### config.mk
export PLATFORM = ihp-sg13g2
export DESIGN_NAME = fir_channel_scheduler
export DESIGN_NICKNAME = d
export VERILOG_FILES = /design/src/rtl/fir_channel_scheduler.sv
export SDC_FILE = /design/constraint.sdc
export NUM_CORES = 1
export LEC_CHECK = 0
export BUFFER_PORTS_ARGS = -buffer_cell sg13g2_buf_2
export CORE_MARGIN = 20
export CORE_UTILIZATION = 54
export DETAILED_ROUTE_END_ITERATION = 12
export PLACE_DENSITY = 0.86
export SLEW_MARGIN = 20
export SYNTH_ARGS = -nofsm -noshare
export SYNTH_HDL_FRONTEND = slang
export SYNTH_SLANG_ARGS = --single-unit
### constraint.sdc
create_clock -name clk -period 2.46 [get_ports clk]
set_clock_uncertainty 0.15 [all_clocks]
set_input_delay 0.369 -clock clk [delete_from_list [all_inputs] [get_ports clk]]
set_output_delay 0.369 -clock clk [all_outputs]
set_load 0.02 [all_outputs]
### src/rtl/fir_channel_scheduler.sv
// Round-robin time-division scheduler sharing one 4-tap shift-weighted FIR
// (y = x + x1/2 + x2/4 + x3/8) across CH channels, each with a private history.
module fir_channel_scheduler #(
  parameter int unsigned N  = 7,
  parameter int unsigned CH = 4
) (
  input  logic                    clk,
  input  logic                    rst,
  input  logic [CH-1:0]           in_valid,
  input  logic [CH*(N+1)-1:0]     in_data,
  output logic [CH-1:0]           in_ready,
  output logic                    out_valid,
  input  logic                    out_ready,
  output logic [N+1:0]            out_data,
  output logic [$clog2(CH)-1:0]   out_ch
);

  localparam int unsigned DW = N + 1;
  localparam int unsigned AW = N + 2;
  localparam int unsigned CW = $clog2(CH);

  typedef enum logic [1:0] {
    IDLE = 2'd0,
    MAC  = 2'd1,
    OUT  = 2'd2
  } state_e;

  state_e        state_q, state_d;
  logic [CW-1:0] ptr_q, ptr_d;
  logic [CW-1:0] ch_q, ch_d;
  logic [DW-1:0] s_q, s_d;
  logic [AW-1:0] acc_q, acc_d;
  logic [1:0]    k_q, k_d;
  logic          out_valid_q, out_valid_d;
  logic [AW-1:0] out_data_q, out_data_d;
  logic [CW-1:0] out_ch_q, out_ch_d;

  logic [DW-1:0] h0_q [CH];
  logic [DW-1:0] h1_q [CH];
  logic [DW-1:0] h2_q [CH];
  logic          hist_we;

  logic [DW-1:0] in_lane [CH];
  logic [CW-1:0] cand;
  logic          grant_found;
  logic [CW-1:0] grant_idx;
  logic [DW-1:0] grant_data;
  logic [AW-1:0] term;
  logic [AW-1:0] acc_sum;

  for (genvar gi = 0; gi < CH; gi++) begin : g_lane
    assign in_lane[gi] = in_data[gi*DW +: DW];
  end

  // Round-robin search starting at ptr, wrapping modulo CH
  always_comb begin
    grant_found = 1'b0;
    grant_idx   = '0;
    cand        = '0;
    for (int unsigned i = 0; i < CH; i++) begin
      cand = CW'((32'(ptr_q) + i) % CH);
      if (!grant_found && in_valid[cand]) begin
        grant_found = 1'b1;
        grant_idx   = cand;
      end
    end
    grant_data = in_lane[grant_idx];
  end

  // Shared datapath: one weighted tap per MAC cycle
  always_comb begin
    term = '0;
    case (k_q)
      2'd0:    term = AW'(s_q);
      2'd1:    term = AW'(h0_q[ch_q] >> 1);
      2'd2:    term = AW'(h1_q[ch_q] >> 2);
      default: term = AW'(h2_q[ch_q] >> 3);
    endcase
    acc_sum = acc_q + term;
  end

  always_comb begin
    state_d     = state_q;
    ptr_d       = ptr_q;
    ch_d        = ch_q;
    s_d         = s_q;
    acc_d       = acc_q;
    k_d         = k_q;
    out_valid_d = out_valid_q;
    out_data_d  = out_data_q;
    out_ch_d    = out_ch_q;
    hist_we     = 1'b0;
    in_ready    = '0;

    case (state_q)
      IDLE: begin
        if (!rst && grant_found) begin
          in_ready[grant_idx] = 1'b1;
          ch_d    = grant_idx;
          s_d     = grant_data;
          ptr_d   = (grant_idx == CW'(CH - 1)) ? '0 : grant_idx + CW'(1);
          acc_d   = '0;
          k_d     = '0;
          state_d = MAC;
        end
      end
      MAC: begin
        acc_d = acc_sum;
        k_d   = k_q + 2'd1;
        if (k_q == 2'd3) begin
          hist_we     = 1'b1;
          out_data_d  = acc_sum;
          out_ch_d    = ch_q;
          out_valid_d = 1'b1;
          state_d     = OUT;
        end
      end
      OUT: begin
        if (out_ready) begin
          out_valid_d = 1'b0;
          state_d     = IDLE;
        end
      end
      default: state_d = IDLE;
    endcase
  end

  always_ff @(posedge clk or posedge rst) begin
    if (rst) begin
      state_q     <= IDLE;
      ptr_q       <= '0;
      ch_q        <= '0;
      s_q         <= '0;
      acc_q       <= '0;
      k_q         <= '0;
      out_valid_q <= 1'b0;
      out_data_q  <= '0;
      out_ch_q    <= '0;
    end else begin
      state_q     <= state_d;
      ptr_q       <= ptr_d;
      ch_q        <= ch_d;
      s_q         <= s_d;
      acc_q       <= acc_d;
      k_q         <= k_d;
      out_valid_q <= out_valid_d;
      out_data_q  <= out_data_d;
      out_ch_q    <= out_ch_d;
    end
  end

  // History advances once per accepted sample, on the last MAC edge only
  always_ff @(posedge clk or posedge rst) begin
    if (rst) begin
      for (int i = 0; i < CH; i++) begin
        h0_q[i] <= '0;
        h1_q[i] <= '0;
        h2_q[i] <= '0;
      end
    end else if (hist_we) begin
      h2_q[ch_q] <= h1_q[ch_q];
      h1_q[ch_q] <= h0_q[ch_q];
      h0_q[ch_q] <= s_q;
    end
  end

  assign out_valid = out_valid_q;
  assign out_data  = out_data_q;
  assign out_ch    = out_ch_q;

  a_grant_onehot: assert property (@(posedge clk) disable iff (rst) $onehot0(in_ready));
  a_out_stable: assert property (@(posedge clk) disable iff (rst)
    out_valid_q && !out_ready |=> out_valid_q && $stable(out_data_q) && $stable(out_ch_q));

endmodule

## Word level (Yosys, flattened, before mapping)

Cells that the tools add are included.

| storage, ports and cells | value |
|---|---|
| bits in registers | 133 |
| bits of input ports | 39 |
| output and inout port bits | 16 |
| word-level logic and storage cells | 118 |

| operators by class | value |
|---|---|
| add/subtract/negate cells | 6 |
| order comparisons | 9 |
| eq/ne operators | 9 |
| mux-type cells | 52 |
| bitwise logic cells | 2 |
| reductions and logical operators | 19 |

Operators by type and width:

| kind | number |
|---|---|
| bitwise mux 32 bit | 3 |
| 2-to-1 mux 8 bit | 9 |
| binary-select mux 8 bit (select 2 bit) | 4 |
| one-hot mux 8 bit (3 select lines) | 1 |
| 2-to-1 mux 2 bit | 9 |
| one-hot mux 9 bit (2 select lines) | 1 |
| demux 8 bit (select 2 bit) | 1 |
| less-than comparator 2 x 3 -> 1 bit, second input constant | 5 |
| 2-to-1 mux 1 bit | 13 |
| adder 9 bit | 1 |
| 2-to-1 mux 9 bit | 1 |
| binary-select mux 1 bit (select 2 bit) | 4 |
| == test 2 bit, second input constant | 4 |
| 2-to-1 mux 4 bit | 2 |
| adder 2 x 1 -> 2 bit, second input constant | 3 |
| >= comparator 3 bit, second input constant | 2 |
| logical AND 1 bit | 6 |
| != test 2 bit, second input constant | 3 |
| NOT 2 -> 3 bit | 2 |
| one-hot mux 2 bit (3 select lines) | 1 |
| AND reduction 2 bit | 3 |
| AND reduction 3 bit | 2 |
| adder 2 bit, second input constant | 2 |
| == test 2 x 1 -> 1 bit, second input constant | 2 |
| 8 further kinds | 13 |

## Depth between registers and ports, before layout

Gate-level depths: netlist of run 1.

| logic depth | value |
|---|---|
| depth after elaboration | 18 |
| mapped depth | 14 |
| gate-level depth less buffers | 10 |

## Least setup slack after synthesis of run 1

No wires, ideal clock.

| path | value |
|---|---|
| path type | reg2reg |
| start | register ch_q[0] |
| end | register acc_q[6] |
| arrival time | 1.789 ns |
| required time | 2.193 ns |
| path slack | 0.404 ns |
| cell stages (with the launch flop) | 14 |
| path buffers | 3 |
| clock period less this slack | 2.056 ns |
| path through | dfrbpq_1 -> buf_16 -> buf_16 -> mux4_1 -> mux4_1 -> or2_2 -> nand2_1 -> a221oi_1 -> buf_2 -> or2_2 -> a21oi_2 -> xor2_1 -> a21o_1 -> a21o_1 |

| between the ends | value |
|---|---|
| word-level cells in the longest chain between the ends | 7 |
| elaborated cells on any way between the ends | 13 |
| those cells by class | 1 x add/sub; 11 x mux; 1 x bitwise |

RTL lines:

| item | RTL line | RTL |
|---|---|---|
| start, declared | 30 | `logic [CW-1:0] ch_q, ch_d;` |
| start signal, assigned | 142 | `ch_q <= ch_d;` |
| NOT 2 -> 3 bit (implied by the code) * | 75, 76, 77 |  |
| binary-select mux 8 bit (select 2 bit) (on tied branches) | 77, 75, 76 |  |
| 2-to-1 mux 8 bit (on tied branches) (2 in series) | 77, 75, 76 |  |
| one-hot mux 8 bit (3 select lines) * | 73 | `case (k_q)` |
| adder 9 bit * | 79 | `acc_sum = acc_q + term;` |
| one-hot mux 9 bit (2 select lines) * | 95 | `case (state_q)` |
| end signal, assigned | 134 | `acc_q <= '0;` |
| end signal, assigned | 144 | `acc_q <= acc_d;` |
| end, declared | 32 | `logic [AW-1:0] acc_q, acc_d;` |

Mark *: on every way between the ends. The rest lies on a longest branch, timed or not. The select of a mux whose other input is x is not followed.
A chain may end at the register's enable or synchronous reset.

## Worst setup path after layout of run 1

| path | value |
|---|---|
| start | register ch_q[1] |
| end | register acc_q[7] |

The elaborated chain is that of the path after synthesis.

==> run_results.csv, run 1 <==
group,metric,value,unit
status,status,"complete, but fails checks",
status,violations,"max-fanout violations",
sta,fin_crit_sh,93.37,%
setup_path,cp-end-kind,"flip-flop",
placement,post_dp_cell_area,0.01081,mm2
detailed_routing,drt_iter0_drc,218,
placement,dp_hpwl,13.81,mm
cells_and_area,nNetsFinal,592,
synthesis,synth-seq-cells,109,
cts,worstSkewPairLatency,0.34,ns
sta,finalHoldViolations,0,
setup_path,startpoint_type,"flip-flop",
cts,cts_made_buffers,17,
cells_and_area,final_util,61.78,%
sta,worstMarginPinSlew,0.5163,ns
cts,clk_pin_slew_worst_paths,0.04,ns
sta,setup_tns,0,ns
synthesis,yosys_warnings,1,
placement,portBuffers,54,
sta,rsz0062_at_grt,"no",
setup_path,required,2.52,ns
floorplanning,dieArea,0.03183,mm2
synthesis,syn_inst,455,
sta,layout_min_cycle_time,2.297,ns
sta,layout_setup_ws,0.1632,ns
sta,finalSetupViolCount,0,
sta,slew_viol_final,0,
cells_and_area,num_antenna_cells,0,
detailed_routing,routedWlPerCell,31.99,um
cts,cts.path.max_buffers,2,
cells_and_area,regArea,0.005343,mm2
synthesis,syn_avg_cell_area,22.73,um2
detailed_routing,drtAntennaViolNets,0,
floorplanning,row_count,35,
placement,place_ws,-0.05859,ns
synthesis,netlist_area,0.01034,mm2
sta,slew_headroom,79.41,%
cts,root_buffer,"buf_4",
global_routing,grtUsageTotal,7.752,%
synthesis,ys_seq_area_share,51.62,%
sta,fmaxAchievable,0.4354,GHz
global_routing,grt_max_degree,17,
floorplanning,core,0.01829,mm2
floorplanning,die_w,178.4,um
pwr,power.total,7.134,mW
detailed_routing,drc,0,
cts,clkSinkCount,109,
cts,cts_tree,"done",
global_routing,grt_overflow,0,
detailed_routing,via_count,3952,
cells_and_area,syn_to_final_growth,9.227,%
cells_and_area,fin_area,0.01130,mm2
synthesis,mappedNetlistNets,494,
cells_and_area,drive_gt1_share,18.23,%
floorplanning,start_util,56.56,%
setup_path,crit_fanout,7,
flow_run,maxCapViolCount,0,
pwr,vdd_drop_max,7352,uV
synthesis,ys_types,37,
detailed_routing,finalWirelength,17.72,mm
setup_path,worstPathArrival,2.36,ns
detailed_routing,post_drt_via_cell_ratio,7.134,
pwr,p_leak,521.8,nW
placement,gp_congestion,0.5865,
pwr,powerDensity,631.5,mW/mm2
sta,drv_fanout,1,
synthesis,synth_ff_type,"dfrbpq_1",
cts,htreeDepth,4,
setup_path,critPathKind,"reg -> reg",
global_routing,grt_pass1_vias,4175,
min_path,hp-class,"in -> reg",
global_routing,antenna_found_initial,0,
global_routing,grt_first_pass_wirelength,28.09,mm
cts,hold_buffers,0,
floorplanning,ios,55,
cells_and_area,fillers,831,
floorplanning,nWellTaps,0,
detailed_routing,dr.pass1.iters,4,
floorplanning,die_h,178.4,um
cells_and_area,multiInputGateArea,0.004431,mm2
==> report_power, final <==
group	total (mW)	internal, mW	switching (mW)
Sequential	3.70	3.33	0.375
Combinational	2.52	1.37	1.16
Clock	0.909	0.495	0.414
Total	7.13	5.19	1.94
==> synthesized netlist by cell type, drive strengths merged, types with 6 or more instances <==
cell / count / area share [%]
dfrbpq: 109 / 52
mux2: 83 / 15
buf: 38 / 4.6
o21ai: 34 / 3.0
mux4: 31 / 11
nand2: 30 / 2.1
inv: 17 / 0.89
nor2: 17 / 1.2
a21oi: 14 / 1.3
a21o: 13 / 1.6
nand3: 10 / 0.88
xnor2: 10 / 1.4
or2: 8 / 0.75
nor3: 6 / 0.53
==> critical path: stages (launching register included) <==
cell and delay, ns:
dfrbpq_2 0.25, buf_8 0.12, buf_1 0.12, mux4_1 0.25, mux4_1 0.28, o21ai_1 0.09, a221oi_1 0.17, buf_1 0.12
o21ai_1 0.10, a21o_2 0.13, nand4_1 0.17, or2_1 0.15, a22oi_1 0.07
==> layer usage <==
layer | wire (um) | track usage [%] | up-vias
Metal3 | 7967 | 12.46 | 149
Metal1 | - | - | 1957
Metal2 | 8852 | 19.08 | 1846
Metal5 | 0 | 0 | -
Metal4 | 901 | 0.2291 | 0
==> sequential cells by signal, indices dropped and copies added (netlist names), 8 cells and up <==
signal,count
h1_q,24
s_q,8
h0_q,28
acc_q,9
h2_q,20
out_data,9
==> area by class of cell <==
class                   instances  share of cell area (%)
clock inverters                 3                  0.1445
multi-input cells             291                   39.22
inverters                      17                  0.8351
flip-flops and latches        109                   47.29
clock buffers                  17                   3.469
repair buffers                117                   9.041
==> path summary, 6_finish.rpt <==
kind	start	slack, ns	depth (start not counted)	to
setup / recovery	ch_q[1]$_DFFE_PP0P_	0.16	12	acc_q[7]$_DFFE_PP0P_
hold / removal	out_ready	0.10	3	state_q[1]$_DFFE_PP0P_
setup reg to reg	ch_q[1]$_DFFE_PP0P_	0.16	12	acc_q[7]$_DFFE_PP0P_
hold reg to reg	out_data[0]$_DFFE_PP0P_	0.13	2	out_data[0]$_DFFE_PP0P_
max in group asynchronous	rst	1.38	5	h0_q[4]$_DFFE_PP0P_
min in group asynchronous	rst	0.16	2	h0_q[7]$_DFFE_PP0P_
==> cell families after synthesis <==
family                 synth area share [%]
multiplexers                          26.05
buffers and inverters                 5.543
AND/OR/NAND/NOR                       8.086
flip-flops                            51.62
XOR/XNOR                              1.965
AO/OA/AOI/OAI                         6.734
==> placed cells by master (no fill, tap or decap), types with 6 or more instances in the layout <==
cell / count
buf_8: 19
o21ai_1: 34
a21oi_1: 12
xnor2_1: 10
nor3_1: 6
buf_1: 49
nand2_1: 29
a21o_1: 12
mux4_1: 31
inv_1: 19
dfrbpq_1: 107
mux2_1: 79
buf_2: 64
nand3_1: 10
nor2_1: 16
==> repair_timing <==
action / in CTS / in global routing
resized for setup: 1 / 3
setup endpoints to repair: 3 / 5
pin swaps: 1 / 0
hold endpoints to repair: 0 / 0
gates cloned: 0 / 0
setup buffers: 3 / 4
==> metrics by stage <==
step                cells  hold slack, ns
finish                554          0.1020
detailed placement    527          0.1248
global route          554         0.07557
global placement      527          0.1212
CTS                   550         0.08984
floorplan             455          0.1486
Note: power is estimated with default switching activity, not from simulation.
==> run 2: changes to the inputs <==
--- a/config.mk
+++ b/config.mk
@@ -6,11 +6,11 @@
 export NUM_CORES = 1
 export LEC_CHECK = 0
 export BUFFER_PORTS_ARGS = -buffer_cell sg13g2_buf_2
+export CORE_ASPECT_RATIO = 1.75
 export CORE_MARGIN = 20
 export CORE_UTILIZATION = 54
 export DETAILED_ROUTE_END_ITERATION = 12
 export PLACE_DENSITY = 0.86
-export SLEW_MARGIN = 20
 export SYNTH_ARGS = -nofsm -noshare
 export SYNTH_HDL_FRONTEND = slang
 export SYNTH_SLANG_ARGS = --single-unit
==> run_results.csv, run 2 (same netlist as run 1, synthesis figures left out) <==
group,metric,value,unit
cells_and_area,largest_reg_flops,28,
min_path,hp-class,"reg -> reg",
sta,slew_viol_final,0,
setup_path,critPathKind,"reg -> reg",
setup_path,crit_fanout,8,
pwr,powerDensity,660.4,mW/mm2
min_path,hold-path-endpoint,"out_data[7]$_DFFE_PP0P_",
detailed_routing,dr.pass1.iters,4,
cells_and_area,nNetsFinal,585,
setup_path,r2r_slack,0.10,ns
setup_path,startpoint_type,"flip-flop",
cells_and_area,multiInputGateArea,0.004431,mm2
global_routing,grt_first_pass_wirelength,28.55,mm
cts,hold_buffers,0,
cells_and_area,drive_gt1_share,18.10,%
detailed_routing,route.metal4.wl,907,um
floorplanning,start_util,55.90,%
cts,clk_pin_slew_worst_paths,0.03,ns
cts,root_buffer,"buf_8",
pwr,vdd_drop_max,7628,uV
sta,worstMarginPinSlew,0.3958,ns
cts,worstSkewPairLatency,0.30,ns
setup_path,cp-end-kind,"flip-flop",
cells_and_area,final_common_cell,"dfrbpq_1",
floorplanning,ios,55,
detailed_routing,via_count,3973,
detailed_routing,drt_iter0_drc,289,
detailed_routing,post_drt_via_cell_ratio,7.263,
sta,finalHoldViolations,0,
min_path,hold_start,"out_data[7]$_DFFE_PP0P_",
cells_and_area,syn_to_final_growth,12.52,%
sta,slew_headroom,84.21,%
cells_and_area,num_antenna_cells,0,
floorplanning,die_w,144.6,um
detailed_routing,routedWlPerCell,33.07,um
pwr,power.total,7.687,mW
cts,cts.path.max_buffers,2,
detailed_routing,drc,0,
cells_and_area,largest-register,"h0_q",
detailed_routing,drtAntennaViolNets,0,
flow_run,maxCapViolCount,0,
pwr,p_leak,528.4,nW
floorplanning,row_count,47,
sta,finalSetupViolCount,0,
cts,clkSinkCount,109,
cells_and_area,final_util,62.90,%
detailed_routing,wirelength_metal2,10.73,mm
sta,timing.hold.ws,0.1310,ns
floorplanning,dieArea,0.03226,mm2
setup_path,required,2.49,ns
global_routing,grt_max_degree,17,
sta,layout_min_cycle_time,2.358,ns
cells_and_area,mostFrequentLayoutCells,"dfrbpq_1 (107), mux2_1 (79), buf_2 (60)",
cells_and_area,regArea,0.005343,mm2
setup_path,worstPathArrival,2.39,ns
placement,gp_congestion,0.5776,
cts,cts_made_buffers,17,
cts,htreeDepth,4,
sta,drv_fanout,1,
setup_path,r2r_start,"ch_q[1]$_DFFE_PP0P_",
detailed_routing,route.top_layer_used,"Metal4",
placement,portBuffers,54,
floorplanning,core,0.01851,mm2
floorplanning,nWellTaps,0,
sta,fmaxAchievable,0.4242,GHz
min_path,min_path_cells,2,
detailed_routing,finalWirelength,18.09,mm
detailed_routing,dr_wl_metal3,6.456,mm
global_routing,antenna_found_initial,0,
floorplanning,die_h,223.1,um
global_routing,grt_overflow,0,
cells_and_area,top_regs,"h0_q (28), h1_q (24), h2_q (20)",
setup_path,r2r-end,"out_data[8]$_DFFE_PP0P_",
status,status,"complete, but fails checks",
cts,cts_tree,"done",
setup_path,reg2reg_depth,14,
global_routing,grt_pass1_vias,4000,
cells_and_area,fillers,800,
status,violations,"max-fanout violations",
sta,fin_crit_sh,95.84,%
placement,dp_hpwl,14.08,mm
global_routing,grtUsageTotal,7.985,%
## run 2: layout make-up
| cell class | instances | area share [%] |
|---|---|---|
| Clock inverter | 3 | 0.1403 |
| Sequential cell | 109 | 45.91 |
| Timing Repair Buffer | 110 | 8.636 |
| Clock buffer | 17 | 6.438 |
| Multi-Input combinational cell | 291 | 38.07 |
| Inverter | 17 | 0.8106 |
## run 2: how the worst max path moves through the flow
| stage | startpoint | endpoint | slack, ns | cells after the start |
|---|---|---|---|---|
| after floorplan | ch_q[0]$_DFFE_PP0P_ | acc_q[6]$_DFFE_PP0P_ | 0.40 | 13 |
| after global routing | ch_q[1]$_DFFE_PP0P_ | out_data[8]$_DFFE_PP0P_ | -0.009 | 14 |
| final | ch_q[1]$_DFFE_PP0P_ | out_data[8]$_DFFE_PP0P_ | 0.10 | 14 |
| after CTS | ch_q[0]$_DFFE_PP0P_ | acc_q[8]$_DFFE_PP0P_ | 0.06 | 12 |
| after global placement | ch_q[1]$_DFFE_PP0P_ | acc_q[7]$_DFFE_PP0P_ | 0.21 | 12 |
| after detailed placement | ch_q[0]$_DFFE_PP0P_ | acc_q[8]$_DFFE_PP0P_ | 0.08 | 12 |
## run 2: power breakdown
part | switching, mW | internal, mW
Combinational | 1.17 | 1.36
Sequential | 0.362 | 3.33
Clock | 0.481 | 0.977
Total | 2.01 | 5.67
## run 2: worst max-delay path, cell delays in order, from the launching register on
cell      delay (ns)
dfrbpq_2        0.22
buf_8           0.11
buf_1           0.10
mux4_1          0.11
mux4_1          0.22
nand3_1         0.14
a21o_1          0.18
a221oi_1        0.29
buf_2           0.16
o21ai_1         0.08
a21o_1          0.16
buf_1           0.09
a22oi_1         0.08
nand3_1         0.09
nand3_1         0.05
## run 2: routing by layer
metal   vias up  global-route usage (%)
Metal1     1947                       -
Metal2     1892                   23.78
Metal3      134                   9.947
Metal4        0                  0.2351
Metal5        -                       0
## run 2: through the flow
step | cells | cell area, um2 | setup WS (ns) | TNS [ns]
2_1_floorplan | 455 | 10350 | 0.4042 | 0
3_5_place_dp | 525 | 10840 | 0.07632 | 0
4_1_cts | 545 | 11600 | 0.06183 | 0
3_3_place_gp | 525 | 10840 | 0.2084 | 0
6_report | 547 | 11640 | 0.1024 | 0
5_1_grt | 547 | 11640 | -0.008945 | -0.008945
## run 2: timing repair
item	in CTS	in global routing
setup endpoints to repair	0	4
resized for setup	0	6
setup buffers	0	2
==> run 3: changes to the inputs <==
--- a/config.mk
+++ b/config.mk
@@ -8,9 +8,9 @@
 export BUFFER_PORTS_ARGS = -buffer_cell sg13g2_buf_2
 export CORE_ASPECT_RATIO = 1.75
 export CORE_MARGIN = 20
-export CORE_UTILIZATION = 54
+export CORE_UTILIZATION = 61
 export DETAILED_ROUTE_END_ITERATION = 12
-export PLACE_DENSITY = 0.86
+export PLACE_DENSITY = 0.91
 export SYNTH_ARGS = -nofsm -noshare
 export SYNTH_HDL_FRONTEND = slang
 export SYNTH_SLANG_ARGS = --single-unit
==> constraint.sdc (replaced) <==
create_clock -name clk -period 2.89 [get_ports clk]
set_clock_uncertainty 0.15 [all_clocks]
set_input_delay 0.4335 -clock clk [delete_from_list [all_inputs] [get_ports clk]]
set_output_delay 0.4335 -clock clk [all_outputs]
set_load 0.02 [all_outputs]
==> run_results.csv, run 3 (same netlist as run 1, synthesis figures left out) <==
group,metric,value,unit
cells_and_area,mostFrequentLayoutCells,"dfrbpq_1 (109), mux2_1 (79), buf_2 (58)",
global_routing,grtUsageTotal,8.630,%
min_path,hold_start,"out_data[7]$_DFFE_PP0P_",
min_path,hp-class,"reg -> reg",
setup_path,reg2reg_depth,11,
floorplanning,row_count,44,
global_routing,grt_max_degree,17,
placement,post_dp_cell_area,0.01070,mm2
detailed_routing,dr.pass1.iters,4,
pwr,vdd_drop_max,4867,uV
detailed_routing,wirelength_metal2,10.26,mm
floorplanning,nWellTaps,0,
cts,root_buffer,"buf_8",
setup_path,startpoint_type,"flip-flop",
cells_and_area,largest-register,"h0_q",
setup_path,cp-end-kind,"flip-flop",
pwr,p_leak,398.2,nW
sta,layout_setup_ws,0.1884,ns
sta,rsz0062_at_grt,"no",
setup_path,r2r_slack,0.19,ns
setup_path,worstPathArrival,2.72,ns
cells_and_area,fin_cells,538,
placement,place_ws,0.2775,ns
sta,fin_crit_sh,93.48,%
cells_and_area,drive_gt1_share,16.36,%
sta,slew_headroom,77.56,%
cts,cts_resized,0,
pwr,powerDensity,563.6,mW/mm2
status,violations,"max-fanout violations",
global_routing,antenna_found_initial,0,
cts,cts.path.max_buffers,2,
cells_and_area,syn_to_final_growth,10.86,%
setup_path,crit_fanout,8,
sta,fmaxAchievable,0.3702,GHz
detailed_routing,routedWlPerCell,33.66,um
detailed_routing,dr_wl_metal3,6.712,mm
detailed_routing,via_count,4015,
cts,worstSkewPairLatency,0.30,ns
floorplanning,core,0.01629,mm2
detailed_routing,drt_iter0_drc,258,
sta,layout_min_cycle_time,2.702,ns
cells_and_area,nNetsFinal,576,
placement,dp.cells,518,
detailed_routing,drc,0,
cts,postCtsSetupRepairBufs,0,
floorplanning,die_w,138.4,um
cts,clk_pin_slew_worst_paths,0.03,ns
min_path,min_path_cells,2,
cells_and_area,largest_reg_flops,28,
placement,portBuffers,54,
cts,cts_tree,"done",
cells_and_area,num_antenna_cells,0,
min_path,hold-path-endpoint,"out_data[7]$_DFFE_PP0P_",
floorplanning,die_h,212.3,um
sta,slew_viol_final,0,
sta,timing.hold.ws,0.1292,ns
global_routing,grt_overflow,0,
floorplanning,dieArea,0.02938,mm2
cts,hold_buffers,0,
detailed_routing,finalWirelength,18.11,mm
global_routing,grt_first_pass_wirelength,28.15,mm
cells_and_area,fin_area,0.01147,mm2
detailed_routing,route.metal4.wl,1.136,mm
setup_path,required,2.91,ns
cells_and_area,top_regs,"h0_q (28), h1_q (24), h2_q (20)",
sta,finalSetupViolCount,0,
floorplanning,ios,55,
cells_and_area,final_common_cell,"dfrbpq_1",
cts,cts_made_buffers,17,
placement,gp_congestion,0.6462,
flow_run,maxCapViolCount,0,
floorplanning,start_util,63.51,%
setup_path,r2r-end,"out_data[7]$_DFFE_PP0P_",
setup_path,critPathKind,"reg -> reg",
status,status,"complete, but fails checks",
cells_and_area,final_util,70.41,%
sta,worstMarginPinSlew,0.5627,ns
global_routing,grt_pass1_vias,3906,
sta,drv_fanout,1,
sta,finalHoldViolations,0,
cts,htreeDepth,4,
pwr,power.total,6.462,mW
sta,setup_tns,0,ns
cells_and_area,fillers,631,
cts,clkSinkCount,109,
setup_path,r2r_start,"ch_q[0]$_DFFE_PP0P_",
detailed_routing,drtAntennaViolNets,0,
detailed_routing,post_drt_via_cell_ratio,7.463,
placement,dp_hpwl,13.75,mm
==> run 3: final cells by class <==
cell class / count / area, um2 / area share (%)
multi-input combinational: 291 / 4431 / 38.64
timing repair buffer: 101 / 838.3 / 7.310
clock inverter: 3 / 16.33 / 0.1424
clock buffer: 17 / 749.3 / 6.535
sequential: 109 / 5340 / 46.57
inverter: 17 / 92.53 / 0.8070
==> run 3: how the worst max path moves through the flow <==
stage,from,endpoint,cells after the start
after floorplan,rst,acc_q[0]$_DFFE_PP0P_,1
after global placement,ch_q[0]$_DFFE_PP0P_,acc_q[7]$_DFFE_PP0P_,11
after detailed placement,ch_q[0]$_DFFE_PP0P_,out_data[7]$_DFFE_PP0P_,11
after CTS,ch_q[0]$_DFFE_PP0P_,out_data[7]$_DFFE_PP0P_,11
after global routing,ch_q[0]$_DFFE_PP0P_,acc_q[7]$_DFFE_PP0P_,11
final,ch_q[0]$_DFFE_PP0P_,out_data[7]$_DFFE_PP0P_,11
==> run 3: power by group <==
group          switching, mW  total, mW  internal [mW]
Sequential             0.314       3.15           2.83
Combinational          0.970       2.08           1.11
Clock                  0.406       1.24          0.831
==> run 3: metal layers <==
metal	track usage (%)	share of wire (%)
Metal2	24.85	57
Metal4	0.6492	6.3
Metal5	0	0
Metal3	10.94	37
==> run 3: critical path, stage by stage (launching register included) <==
cell and delay (ns):
dfrbpq_1 0.31, buf_2 0.25, mux4_1 0.20, mux4_1 0.27
nand3_1 0.17, a21o_1 0.18, a221oi_1 0.35, or2_2 0.21
a21o_1 0.08, nand4_1 0.18, xnor2_1 0.14, o21ai_1 0.08
